File: config.mk
export PLATFORM = asap7
export DESIGN_NAME = sa_job_sched
export DESIGN_NICKNAME = d
export VERILOG_FILES = /design/src/rtl/sa_job_sched.sv
export SDC_FILE = /design/constraint.sdc
export NUM_CORES = 1
export LEC_CHECK = 0
export BUFFER_PORTS_ARGS = -buffer_cell BUFx2_ASAP7_75t_R
export CORE_MARGIN = 1.5
export CORE_UTILIZATION = 59
export CORNER = TC
export DETAILED_ROUTE_END_ITERATION = 8
export HOLD_SLACK_MARGIN = 2.0
export PLACE_DENSITY = 0.95
export SLEW_MARGIN = 20
export SYNTH_ARGS = -nofsm -noshare
export SYNTH_HDL_FRONTEND = slang
export SYNTH_SLANG_ARGS = --single-unit
export TNS_END_PERCENT = 5
File: constraint.sdc
# times in ps, capacitances in fF
create_clock -name clk -period 1120 [get_ports clk]
set_input_delay 336 -clock clk [delete_from_list [all_inputs] [get_ports clk]]
set_output_delay 336 -clock clk [all_outputs]
set_load 0.5 [all_outputs]
File: src/rtl/sa_job_sched.sv
// sa_job_sched: round-robin job scheduler for the XxN * NxY systolic multiply array.
// Streams operand reads, collects results, and signals done or timeout per job.
`default_nettype none

module sa_job_sched #(
  parameter int X          = 3,
  parameter int N          = 3,
  parameter int Y          = 3,
  parameter int REQ        = 2,
  parameter int ADDR_WIDTH = 8,
  parameter int TIMEOUT    = 255
) (
  input  logic                      clk,
  input  logic                      sys_rst_n,
  input  logic [REQ-1:0]            req,
  input  logic [REQ*ADDR_WIDTH-1:0] a_base,
  input  logic [REQ*ADDR_WIDTH-1:0] b_base,
  input  logic [REQ*ADDR_WIDTH-1:0] c_base,
  input  logic                      cal_done,
  input  logic                      res_val,
  output logic [REQ-1:0]            grant,
  output logic [REQ-1:0]            done,
  output logic                      err,
  output logic                      Xin_val,
  output logic                      Yin_val,
  output logic                      a_rd_en,
  output logic [ADDR_WIDTH-1:0]     a_rd_addr,
  output logic                      b_rd_en,
  output logic [ADDR_WIDTH-1:0]     b_rd_addr,
  output logic                      c_wr_en,
  output logic [ADDR_WIDTH-1:0]     c_wr_addr
);

  localparam int XN   = X * N;
  localparam int NY   = N * Y;
  localparam int XY   = X * Y;
  localparam int M1   = (XN > NY) ? XN : NY;
  localparam int M2   = (M1 > XY) ? M1 : XY;
  localparam int MAXV = (M2 > TIMEOUT) ? M2 : TIMEOUT;
  localparam int CW   = $clog2(MAXV + 1);
  localparam int PW   = $clog2(REQ);

  localparam logic [CW-1:0] XN_C = CW'(XN);
  localparam logic [CW-1:0] NY_C = CW'(NY);
  localparam logic [CW-1:0] XY_C = CW'(XY);
  localparam logic [CW-1:0] TO_C = CW'(TIMEOUT);

  typedef enum logic [1:0] {IDLE, LOAD, RUN, FIN} state_t;

  state_t                state, state_nx;
  logic [PW-1:0]         ptr, ptr_nx, pick, idx;
  logic                  found, accept, seen;
  logic [ADDR_WIDTH-1:0] a_lat, b_lat, c_lat, a_lat_nx, b_lat_nx, c_lat_nx;
  logic [CW-1:0]         ka, kb, kc, wd, ka_nx, kb_nx, kc_nx, wd_nx;
  logic                  cal_seen, cal_seen_nx;
  logic [REQ-1:0]        grant_nx, done_nx;
  logic                  err_nx, xin_nx, yin_nx, c_wr_en_nx;
  logic [ADDR_WIDTH-1:0] a_rd_addr_nx, b_rd_addr_nx, c_wr_addr_nx;

  always_ff @(posedge clk or negedge sys_rst_n) begin
    if (!sys_rst_n) begin
      state     <= IDLE;
      ptr       <= PW'(REQ - 1);
      a_lat     <= '0;
      b_lat     <= '0;
      c_lat     <= '0;
      ka        <= '0;
      kb        <= '0;
      kc        <= '0;
      wd        <= '0;
      cal_seen  <= 1'b0;
      grant     <= '0;
      done      <= '0;
      err       <= 1'b0;
      Xin_val   <= 1'b0;
      Yin_val   <= 1'b0;
      a_rd_en   <= 1'b0;
      b_rd_en   <= 1'b0;
      c_wr_en   <= 1'b0;
      a_rd_addr <= '0;
      b_rd_addr <= '0;
      c_wr_addr <= '0;
    end else begin
      state     <= state_nx;
      ptr       <= ptr_nx;
      a_lat     <= a_lat_nx;
      b_lat     <= b_lat_nx;
      c_lat     <= c_lat_nx;
      ka        <= ka_nx;
      kb        <= kb_nx;
      kc        <= kc_nx;
      wd        <= wd_nx;
      cal_seen  <= cal_seen_nx;
      grant     <= grant_nx;
      done      <= done_nx;
      err       <= err_nx;
      Xin_val   <= xin_nx;
      Yin_val   <= yin_nx;
      a_rd_en   <= xin_nx;
      b_rd_en   <= yin_nx;
      c_wr_en   <= c_wr_en_nx;
      a_rd_addr <= a_rd_addr_nx;
      b_rd_addr <= b_rd_addr_nx;
      c_wr_addr <= c_wr_addr_nx;
    end
  end

  always_comb begin
    state_nx     = state;
    ptr_nx       = ptr;
    a_lat_nx     = a_lat;
    b_lat_nx     = b_lat;
    c_lat_nx     = c_lat;
    ka_nx        = ka;
    kb_nx        = kb;
    kc_nx        = kc;
    wd_nx        = wd;
    cal_seen_nx  = cal_seen;
    grant_nx     = grant;
    done_nx      = '0;
    err_nx       = 1'b0;
    xin_nx       = 1'b0;
    yin_nx       = 1'b0;
    c_wr_en_nx   = 1'b0;
    a_rd_addr_nx = a_rd_addr;
    b_rd_addr_nx = b_rd_addr;
    c_wr_addr_nx = c_wr_addr;
    found        = 1'b0;
    pick         = '0;
    idx          = '0;

    // Round-robin search starting just after the last winner
    for (int i = 1; i <= REQ; i++) begin
      idx = PW'((int'(ptr) + i) % REQ);
      if (!found && req[idx]) begin
        found = 1'b1;
        pick  = idx;
      end
    end

    accept = res_val && (kc < XY_C) && ((state == LOAD) || (state == RUN));
    seen   = cal_seen | cal_done;
    if (accept) begin
      c_wr_en_nx   = 1'b1;
      c_wr_addr_nx = c_lat + ADDR_WIDTH'(kc);
      kc_nx        = kc + 1'b1;
    end

    case (state)
      IDLE: begin
        if (found) begin
          state_nx     = LOAD;
          ptr_nx       = pick;
          grant_nx     = REQ'(1) << pick;
          a_lat_nx     = a_base[int'(pick)*ADDR_WIDTH +: ADDR_WIDTH];
          b_lat_nx     = b_base[int'(pick)*ADDR_WIDTH +: ADDR_WIDTH];
          c_lat_nx     = c_base[int'(pick)*ADDR_WIDTH +: ADDR_WIDTH];
          a_rd_addr_nx = a_base[int'(pick)*ADDR_WIDTH +: ADDR_WIDTH];
          b_rd_addr_nx = b_base[int'(pick)*ADDR_WIDTH +: ADDR_WIDTH];
          xin_nx       = 1'b1;
          yin_nx       = 1'b1;
          ka_nx        = CW'(1);
          kb_nx        = CW'(1);
          kc_nx        = '0;
          wd_nx        = '0;
          cal_seen_nx  = 1'b0;
        end
      end
      LOAD: begin
        cal_seen_nx = seen;
        // ka/kb count reads already issued; the first one went out at grant
        if (ka < XN_C) begin
          xin_nx       = 1'b1;
          a_rd_addr_nx = a_lat + ADDR_WIDTH'(ka);
          ka_nx        = ka + 1'b1;
        end
        if (kb < NY_C) begin
          yin_nx       = 1'b1;
          b_rd_addr_nx = b_lat + ADDR_WIDTH'(kb);
          kb_nx        = kb + 1'b1;
        end
        if ((ka >= XN_C) && (kb >= NY_C)) state_nx = RUN;
      end
      RUN: begin
        cal_seen_nx = seen;
        if (seen && (kc_nx == XY_C)) begin
          state_nx = FIN;
          done_nx  = grant;
        end else begin
          wd_nx = wd + 1'b1;
          if ((wd + 1'b1) == TO_C) begin
            err_nx   = 1'b1;
            grant_nx = '0;
            state_nx = IDLE;
          end
        end
      end
      FIN: begin
        grant_nx = '0;
        state_nx = IDLE;
      end
      default: state_nx = IDLE;
    endcase
  end

endmodule

`default_nettype wire

==> impl_metrics.py, run 1 <==
metrics = {
    "power_and_ir_drop": {
        "pwr-share-comb_pct": 56.5,
        "swShare_pct": 38.75,
        "internal-power_uw": 332.5,
        "irDropWorstVdd_mv": 2.160,
        "p_sw_uw": 210.4,
        "p_leak_nw": 57.48,
        "seqPwrFrac_pct": 32.9,
        "p_per_area_nw_per_um2": 6109,
        "pwr-share-clk_pct": 10.6,
    },
    "routing": {
        "drt-initial-drc-count": 134,
        "ant_nets": 0,
        "wl_m4_um": 182,
        "viasPerCell": 6.755,
        "routed-wl-m3_um": 779,
        "drc_errors": 0,
        "drt_first_pass_iters": 4,
        "wl_per_cell_um": 1.892,
        "vias": 5323,
        "route.layer.m2.wl_um": 481,
        "detail_route.wirelength_um": 1491,
    },
    "yosys": {
        "synth_area_um2": 76.15,
        "synth_ff_type": "DFFASRHQNx1",
        "synth-compound-area-share_pct": 19.51,
        "avgSynthCellArea_um2": 0.1426,
        "synthXorXnorAreaFrac_pct": 4.633,
        "synth_comb_area_leader": "compound AO/OA/AOI/OAI gates",
        "synth_top_area_cell": "DFFASRHQNx1",
        "synth.most_common_cell": "DFFASRHQNx1",
        "synth_top_cell_area_share_pct": 45.80,
        "synthSimpleGateAreaFrac_pct": 17.27,
        "synth_cell_types": 34,
        "synthAdderAreaFrac_pct": 5.361,
        "synth_seq_area_share_pct": 45.80,
        "ys_seq_elements": 92,
        "synthCells": 534,
        "synth_common_cells": "92 x DFFASRHQNx1, 80 x INVx1, 52 x AO21x1",
        "synthArstFlopShare_pct": 100.0,
        "netlist_top_cells_area": "DFFASRHQNx1 46%, AO21x1 6.0%, NAND2x1 5.5%",
        "yosys_warnings": 1,
    },
    "layout": {
        "utilization_pct": 70.79,
        "synthToLayoutAreaGrowth_pct": 16.70,
        "diodes": 0,
        "drive_gt1_share_pct": 34.99,
        "nets": 766,
    },
    "sta": {
        "maxClockFrequency_mhz": 1637,
        "finalSetupTns_ps": 0,
        "rsz0062_at_grt": "false",
        "finalSetupViolCount": 0,
        "worst_pin_slew_ps": 200.5,
        "min_period_over_period_pct": 54.55,
        "skew_ps": 5.098,
        "hold_viol_final": 0,
        "min_period_ps": 610.9,
        "relSlewSlack_pct": 37.36,
        "slew_viol_final": 0,
    },
    "min_path": {
        "min_delay_worst_endpoint": "c_lat[2]",
        "hp-class": "flip-flop to flip-flop",
        "hold_depth": 1,
        "worstHoldStart": "c_lat[2]",
    },
    "clock_tree": {
        "h-tree-depth": 3,
        "cts_tree": "built",
        "ctsHoldBuffers": 0,
        "post_cts_resized": 0,
        "clk_pin_slew_worst_paths_ps": 28,
        "clockBufferDepth": 2,
        "cts_setup_buffers": 0,
        "clkLatencyLatePin_ps": 67,
        "cts.sinks": 92,
        "root_buffer": "BUFx4",
        "cts_made_buffers": 9,
    },
    "floorplanning": {
        "die_x_um": 14.36,
        "dieHeight_um": 14.36,
        "design.portCount": 88,
        "coreArea_um2": 125.5,
        "dieArea_um2": 206.2,
        "start_util_pct": 60.66,
        "rows": 41,
    },
    "grt": {
        "grt_pass1_vias": 5112,
        "grt.overflow.total": 0,
        "grt.total_usage_pct": 8.982,
        "grt_first_pass_wirelength_um": 2464,
        "grt_max_degree": 68,
    },
    "worst_setup_path": {
        "worstRegToRegCells": 7,
        "end_kind": "flip-flop",
        "ff2ff_setup_slack_ps": 631,
        "timing.rr.start": "state[0]",
        "worstPathMaxFanout": 25,
        "required_ps": 1168,
        "startpoint_type": "input pin",
        "slowest_stage": "AND2x2",
        "max_stage_delay_ps": 74,
        "r2r_end": "a_rd_addr[0]",
        "crit_start": "req[1]",
        "path_class": "input pin to flip-flop",
        "critical_path.cell_chain": "BUFx2, OR2x2, AND2x2, NOR2x1, INVx1, AND4x1, AO21x1",
        "crit_buf_inv": 2,
        "crit_arrival_ps": 659,
        "critical_path.top_delay_family": "simple AND/OR/NAND/NOR gates",
    },
    "place": {
        "place_hpwl_um": 1135,
        "io_buffers": 87,
        "place_congestion": 0.5544,
    },
    "outcome": {
        "status": "complete, no violations",
    },
    "flow_run": {
        "cap_viol_max_count": 0,
    },
}
## kinds of logic after synthesis
logic type / Yosys count
simple gates: 145
fa+ha+maj: 25
compound gates: 142
buf+inv: 107
flops: 92
other cells: 1
xor+xnor: 22
## state kept, by name (all words and copies together) (netlist names), 8 cells and up
register and count:
a_lat 8, a_rd_addr 8, b_lat 8, b_rd_addr 8, c_lat 8, c_wr_addr 8
ka 8, kb 8, kc 8, wd 8
## stage by stage
step                      power, mW  worst slack [ps]  cells  hold WS, ps  cell area, µm²
after floorplan              0.4461             580.5    625        56.03           80.13
after CTS                    0.5436             515.3    788        58.00           88.87
after global placement       0.4788             456.2    772        57.90           87.14
after global routing         0.5645             499.6    788        58.99           88.87
after detailed placement     0.4873             446.3    772        59.28           87.14
final                        0.5429             509.1    788        58.44           88.87
## per-layer routing
layer / global-route usage [%] / part of all wire, % / vias to the layer above
M1: - / - / 1962
M4: 2.558 / 12 / 58
M6: 0 / 0 / 0
M2: 19.66 / 32 / 2895
M7: 0 / 0 / -
M5: 2.753 / 3.2 / 0
M3: 18.87 / 52 / 408
## power by group through the flow
stage               logic (mW)  registers [mW]  clock network [mW]
floorplan                0.272           0.174                   0
global placement         0.299           0.180                   0
detailed placement       0.306           0.181                   0
CTS                      0.307           0.178              0.0578
global route             0.322           0.181              0.0608
finish                   0.307           0.179              0.0576
## worst max path at each step
stage	end	slack [ps]	depth (start not counted)
floorplan	ka[3]	580	6
detailed placement	a_rd_addr[4]	446	7
CTS	ka[1]	515	7
finish	ka[1]	509	7
global route	ka[1]	500	7
global placement	ka[1]	456	7
## cell usage in the layout, fill, tap and decap left out, types with 2 or more instances in the layout
cell type    instances
AO21x1              52
AND3x1               8
NAND2x2              3
OA211x2             25
INVx1               80
BUFx2               86
AO21x2               3
XOR2x2               8
INVx2                2
OAI21x1              9
AOI21x1             14
MAJx2               14
AND4x1               8
AO32x1               2
OR3x1               13
BUFx3                4
DFFASRHQNx1         92
AND2x2              27
OR2x2               12
AO221x1              2
NOR2x1              19
XNOR2x2             14
OA21x2              31
TIEHIx1             92
INVx3                3
BUFx4                9
INVx4                2
OR4x1                5
BUFx10               2
NAND2x1             48
FAx1                11
## cell type report
| type | instances | area, µm² |
|---|---|---|
| Inverter | 82 | 3.616 |
| Clock buffer | 11 | 1.327 |
| Clock inverter | 5 | 0.3937 |
| Fill cell | 623 | 36.67 |
| Multi-Input combinational cell | 334 | 35.62 |
| Tie cell | 92 | 4.024 |
| Sequential cell | 92 | 34.88 |
| Tap cell | 82 | 2.391 |
| Timing Repair Buffer | 90 | 6.619 |
Note: power is estimated with default switching activity, not from simulation.
==> run 2, diff against run 1 <==
--- a/config.mk
+++ b/config.mk
@@ -7,11 +7,11 @@
 export LEC_CHECK = 0
 export BUFFER_PORTS_ARGS = -buffer_cell BUFx2_ASAP7_75t_R
 export CORE_MARGIN = 1.5
-export CORE_UTILIZATION = 59
+export CORE_UTILIZATION = 58
 export CORNER = TC
 export DETAILED_ROUTE_END_ITERATION = 8
 export HOLD_SLACK_MARGIN = 2.0
-export PLACE_DENSITY = 0.95
+export PLACE_DENSITY = 0.94
 export SLEW_MARGIN = 20
 export SYNTH_ARGS = -nofsm -noshare
 export SYNTH_HDL_FRONTEND = slang
==> constraint.sdc (replaced) <==
# times in ps, capacitances in fF
create_clock -name clk -period 625 [get_ports clk]
set_input_delay 187.5 -clock clk [delete_from_list [all_inputs] [get_ports clk]]
set_output_delay 187.5 -clock clk [all_outputs]
set_load 0.5 [all_outputs]
==> impl_metrics.py, run 2 (synthesis gave the netlist of run 1 again) <==
metrics = {
    "floorplanning": {
        "design.portCount": 88,
        "die_x_um": 14.46,
        "start_util_pct": 60.37,
        "dieHeight_um": 14.46,
        "dieArea_um2": 209.0,
        "rows": 41,
        "coreArea_um2": 126.1,
    },
    "routing": {
        "viasPerCell": 6.819,
        "drt_first_pass_iters": 4,
        "wl_per_cell_um": 1.896,
        "drt-initial-drc-count": 103,
        "ant_nets": 0,
        "detail_route.wirelength_um": 1498,
        "drc_errors": 0,
        "vias": 5387,
    },
    "layout": {
        "multi_input_area_um2": 35.62,
        "drive_gt1_share_pct": 35.17,
        "synthToLayoutAreaGrowth_pct": 17.19,
        "regArea_um2": 34.88,
        "finalInstanceArea_um2": 89.24,
        "diodes": 0,
        "utilization_pct": 70.75,
        "fill_cells": 589,
        "nets": 768,
        "layout_common_cells": "92 x DFFASRHQNx1, 92 x TIEHIx1, 87 x BUFx2, 80 x INVx1, 52 x AO21x1",
    },
    "clock_tree": {
        "cts.sinks": 92,
        "cts_setup_buffers": 0,
        "clkLatencyLatePin_ps": 66,
        "clockBufferDepth": 2,
        "ctsHoldBuffers": 0,
        "clk_pin_slew_worst_paths_ps": 27,
        "root_buffer": "BUFx4",
        "h-tree-depth": 3,
        "post_cts_resized": 0,
        "cts_made_buffers": 9,
        "cts_tree": "built",
    },
    "sta": {
        "slew_viol_final": 0,
        "maxClockFrequency_mhz": 2071,
        "min_period_ps": 483.0,
        "hold_viol_final": 0,
        "skew_ps": 4.225,
        "finalSetupTns_ps": 0,
        "finalSetupViolCount": 0,
        "worst_pin_slew_ps": 200.8,
        "relSlewSlack_pct": 37.24,
        "min_period_over_period_pct": 77.27,
        "rsz0062_at_grt": "false",
    },
    "power_and_ir_drop": {
        "p_per_area_nw_per_um2": 10930,
        "irDropWorstVdd_mv": 3.936,
        "swShare_pct": 38.43,
        "pwr-share-comb_pct": 56.7,
        "pwr-share-clk_pct": 10.6,
        "seqPwrFrac_pct": 32.7,
        "p_sw_uw": 375.0,
        "internal-power_uw": 600.8,
        "p_leak_nw": 58.09,
    },
    "worst_setup_path": {
        "r2r_end": "a_rd_addr[7]",
        "timing.rr.start": "state[0]",
        "worstPathMaxFanout": 30,
        "critPathCapture": "a_rd_addr[7]",
        "path_class": "flip-flop to flip-flop",
        "crit_arrival_ps": 543,
        "crit_start": "state[0]",
        "startpoint_type": "flip-flop",
        "worstRegToRegCells": 7,
        "ff2ff_setup_slack_ps": 142,
        "required_ps": 685,
        "end_kind": "flip-flop",
    },
    "place": {
        "place_hpwl_um": 1156,
        "io_buffers": 87,
        "place_congestion": 0.5329,
        "placed_area_um2": 87.49,
    },
    "grt": {
        "grt_pass1_vias": 5011,
        "grt_first_pass_wirelength_um": 2449,
        "grt.overflow.total": 0,
        "grt_max_degree": 62,
        "grt.total_usage_pct": 8.833,
    },
    "outcome": {
        "status": "complete, no violations",
    },
    "min_path": {
        "hp-class": "flip-flop to flip-flop",
    },
    "flow_run": {
        "cap_viol_max_count": 0,
    },
}
-- run 2: cell count changes in the layout (fill, tap and decap cells not counted), sizes merged --
| cell | previous run | this run |
|---|---|---|
| BUF | 101 | 105 |
| INV | 87 | 85 |
-- run 2: through the flow --
stage | hold WS [ps] | setup WS [ps] | cells | power (mW)
CTS | 58.04 | 150.3 | 790 | 0.9771
global route | 59.35 | 127.5 | 790 | 1.013
floorplan | 56.03 | 193.8 | 625 | 0.7994
global placement | 58.03 | 142.0 | 772 | 0.8603
detailed placement | 59.23 | 133.5 | 774 | 0.8751
finish | 58.15 | 142.0 | 790 | 0.9759
-- run 2: cell type report --
class / instances / area share [%]
tie cells: 92 / 4.509
clock buffers: 13 / 1.699
flip-flops and latches: 92 / 39.08
clock inverters: 3 / 0.2614
well taps: 82 / 2.679
inverters: 82 / 4.052
repair buffers: 92 / 7.809
multi-input cells: 334 / 39.91
-- run 2: worst min path at each step --
stage / from / endpoint / slack (ps) / depth (start not counted)
floorplan: c_lat[1] / c_lat[1] / 56 / 1
global placement: c_lat[2] / c_lat[2] / 58 / 1
detailed placement: c_lat[2] / c_lat[2] / 59 / 1
CTS: c_lat[2] / c_lat[2] / 58 / 1
global route: c_lat[2] / c_lat[2] / 59 / 1
finish: c_lat[2] / c_lat[2] / 58 / 1
-- run 2: routing by layer --
layer / global-route usage (%) / wire [µm] / vias up
M1: - / - / 1966
M2: 19.78 / 496 / 2931
M3: 18.14 / 765 / 443
M4: 2.836 / 190 / 47
M5: 2.552 / 46 / 0
M6: 0 / 0 / 0
M7: 0 / 0 / -
-- run 2: power groups by stage --
stage	Sequential [mW]	Clock (mW)	Combinational [mW]
global route	0.323	0.109	0.582
floorplan	0.312	0	0.487
detailed placement	0.324	0	0.551
global placement	0.322	0	0.539
finish	0.319	0.103	0.553
CTS	0.319	0.104	0.554
-- run 2: worst max-delay path: stages, from the launching register on --
cell         delay, ps
DFFASRHQNx1        107
INVx1               40
AND2x2              69
OA211x2             74
NOR2x1              47
INVx1               53
OA211x2             57
AO21x1              24
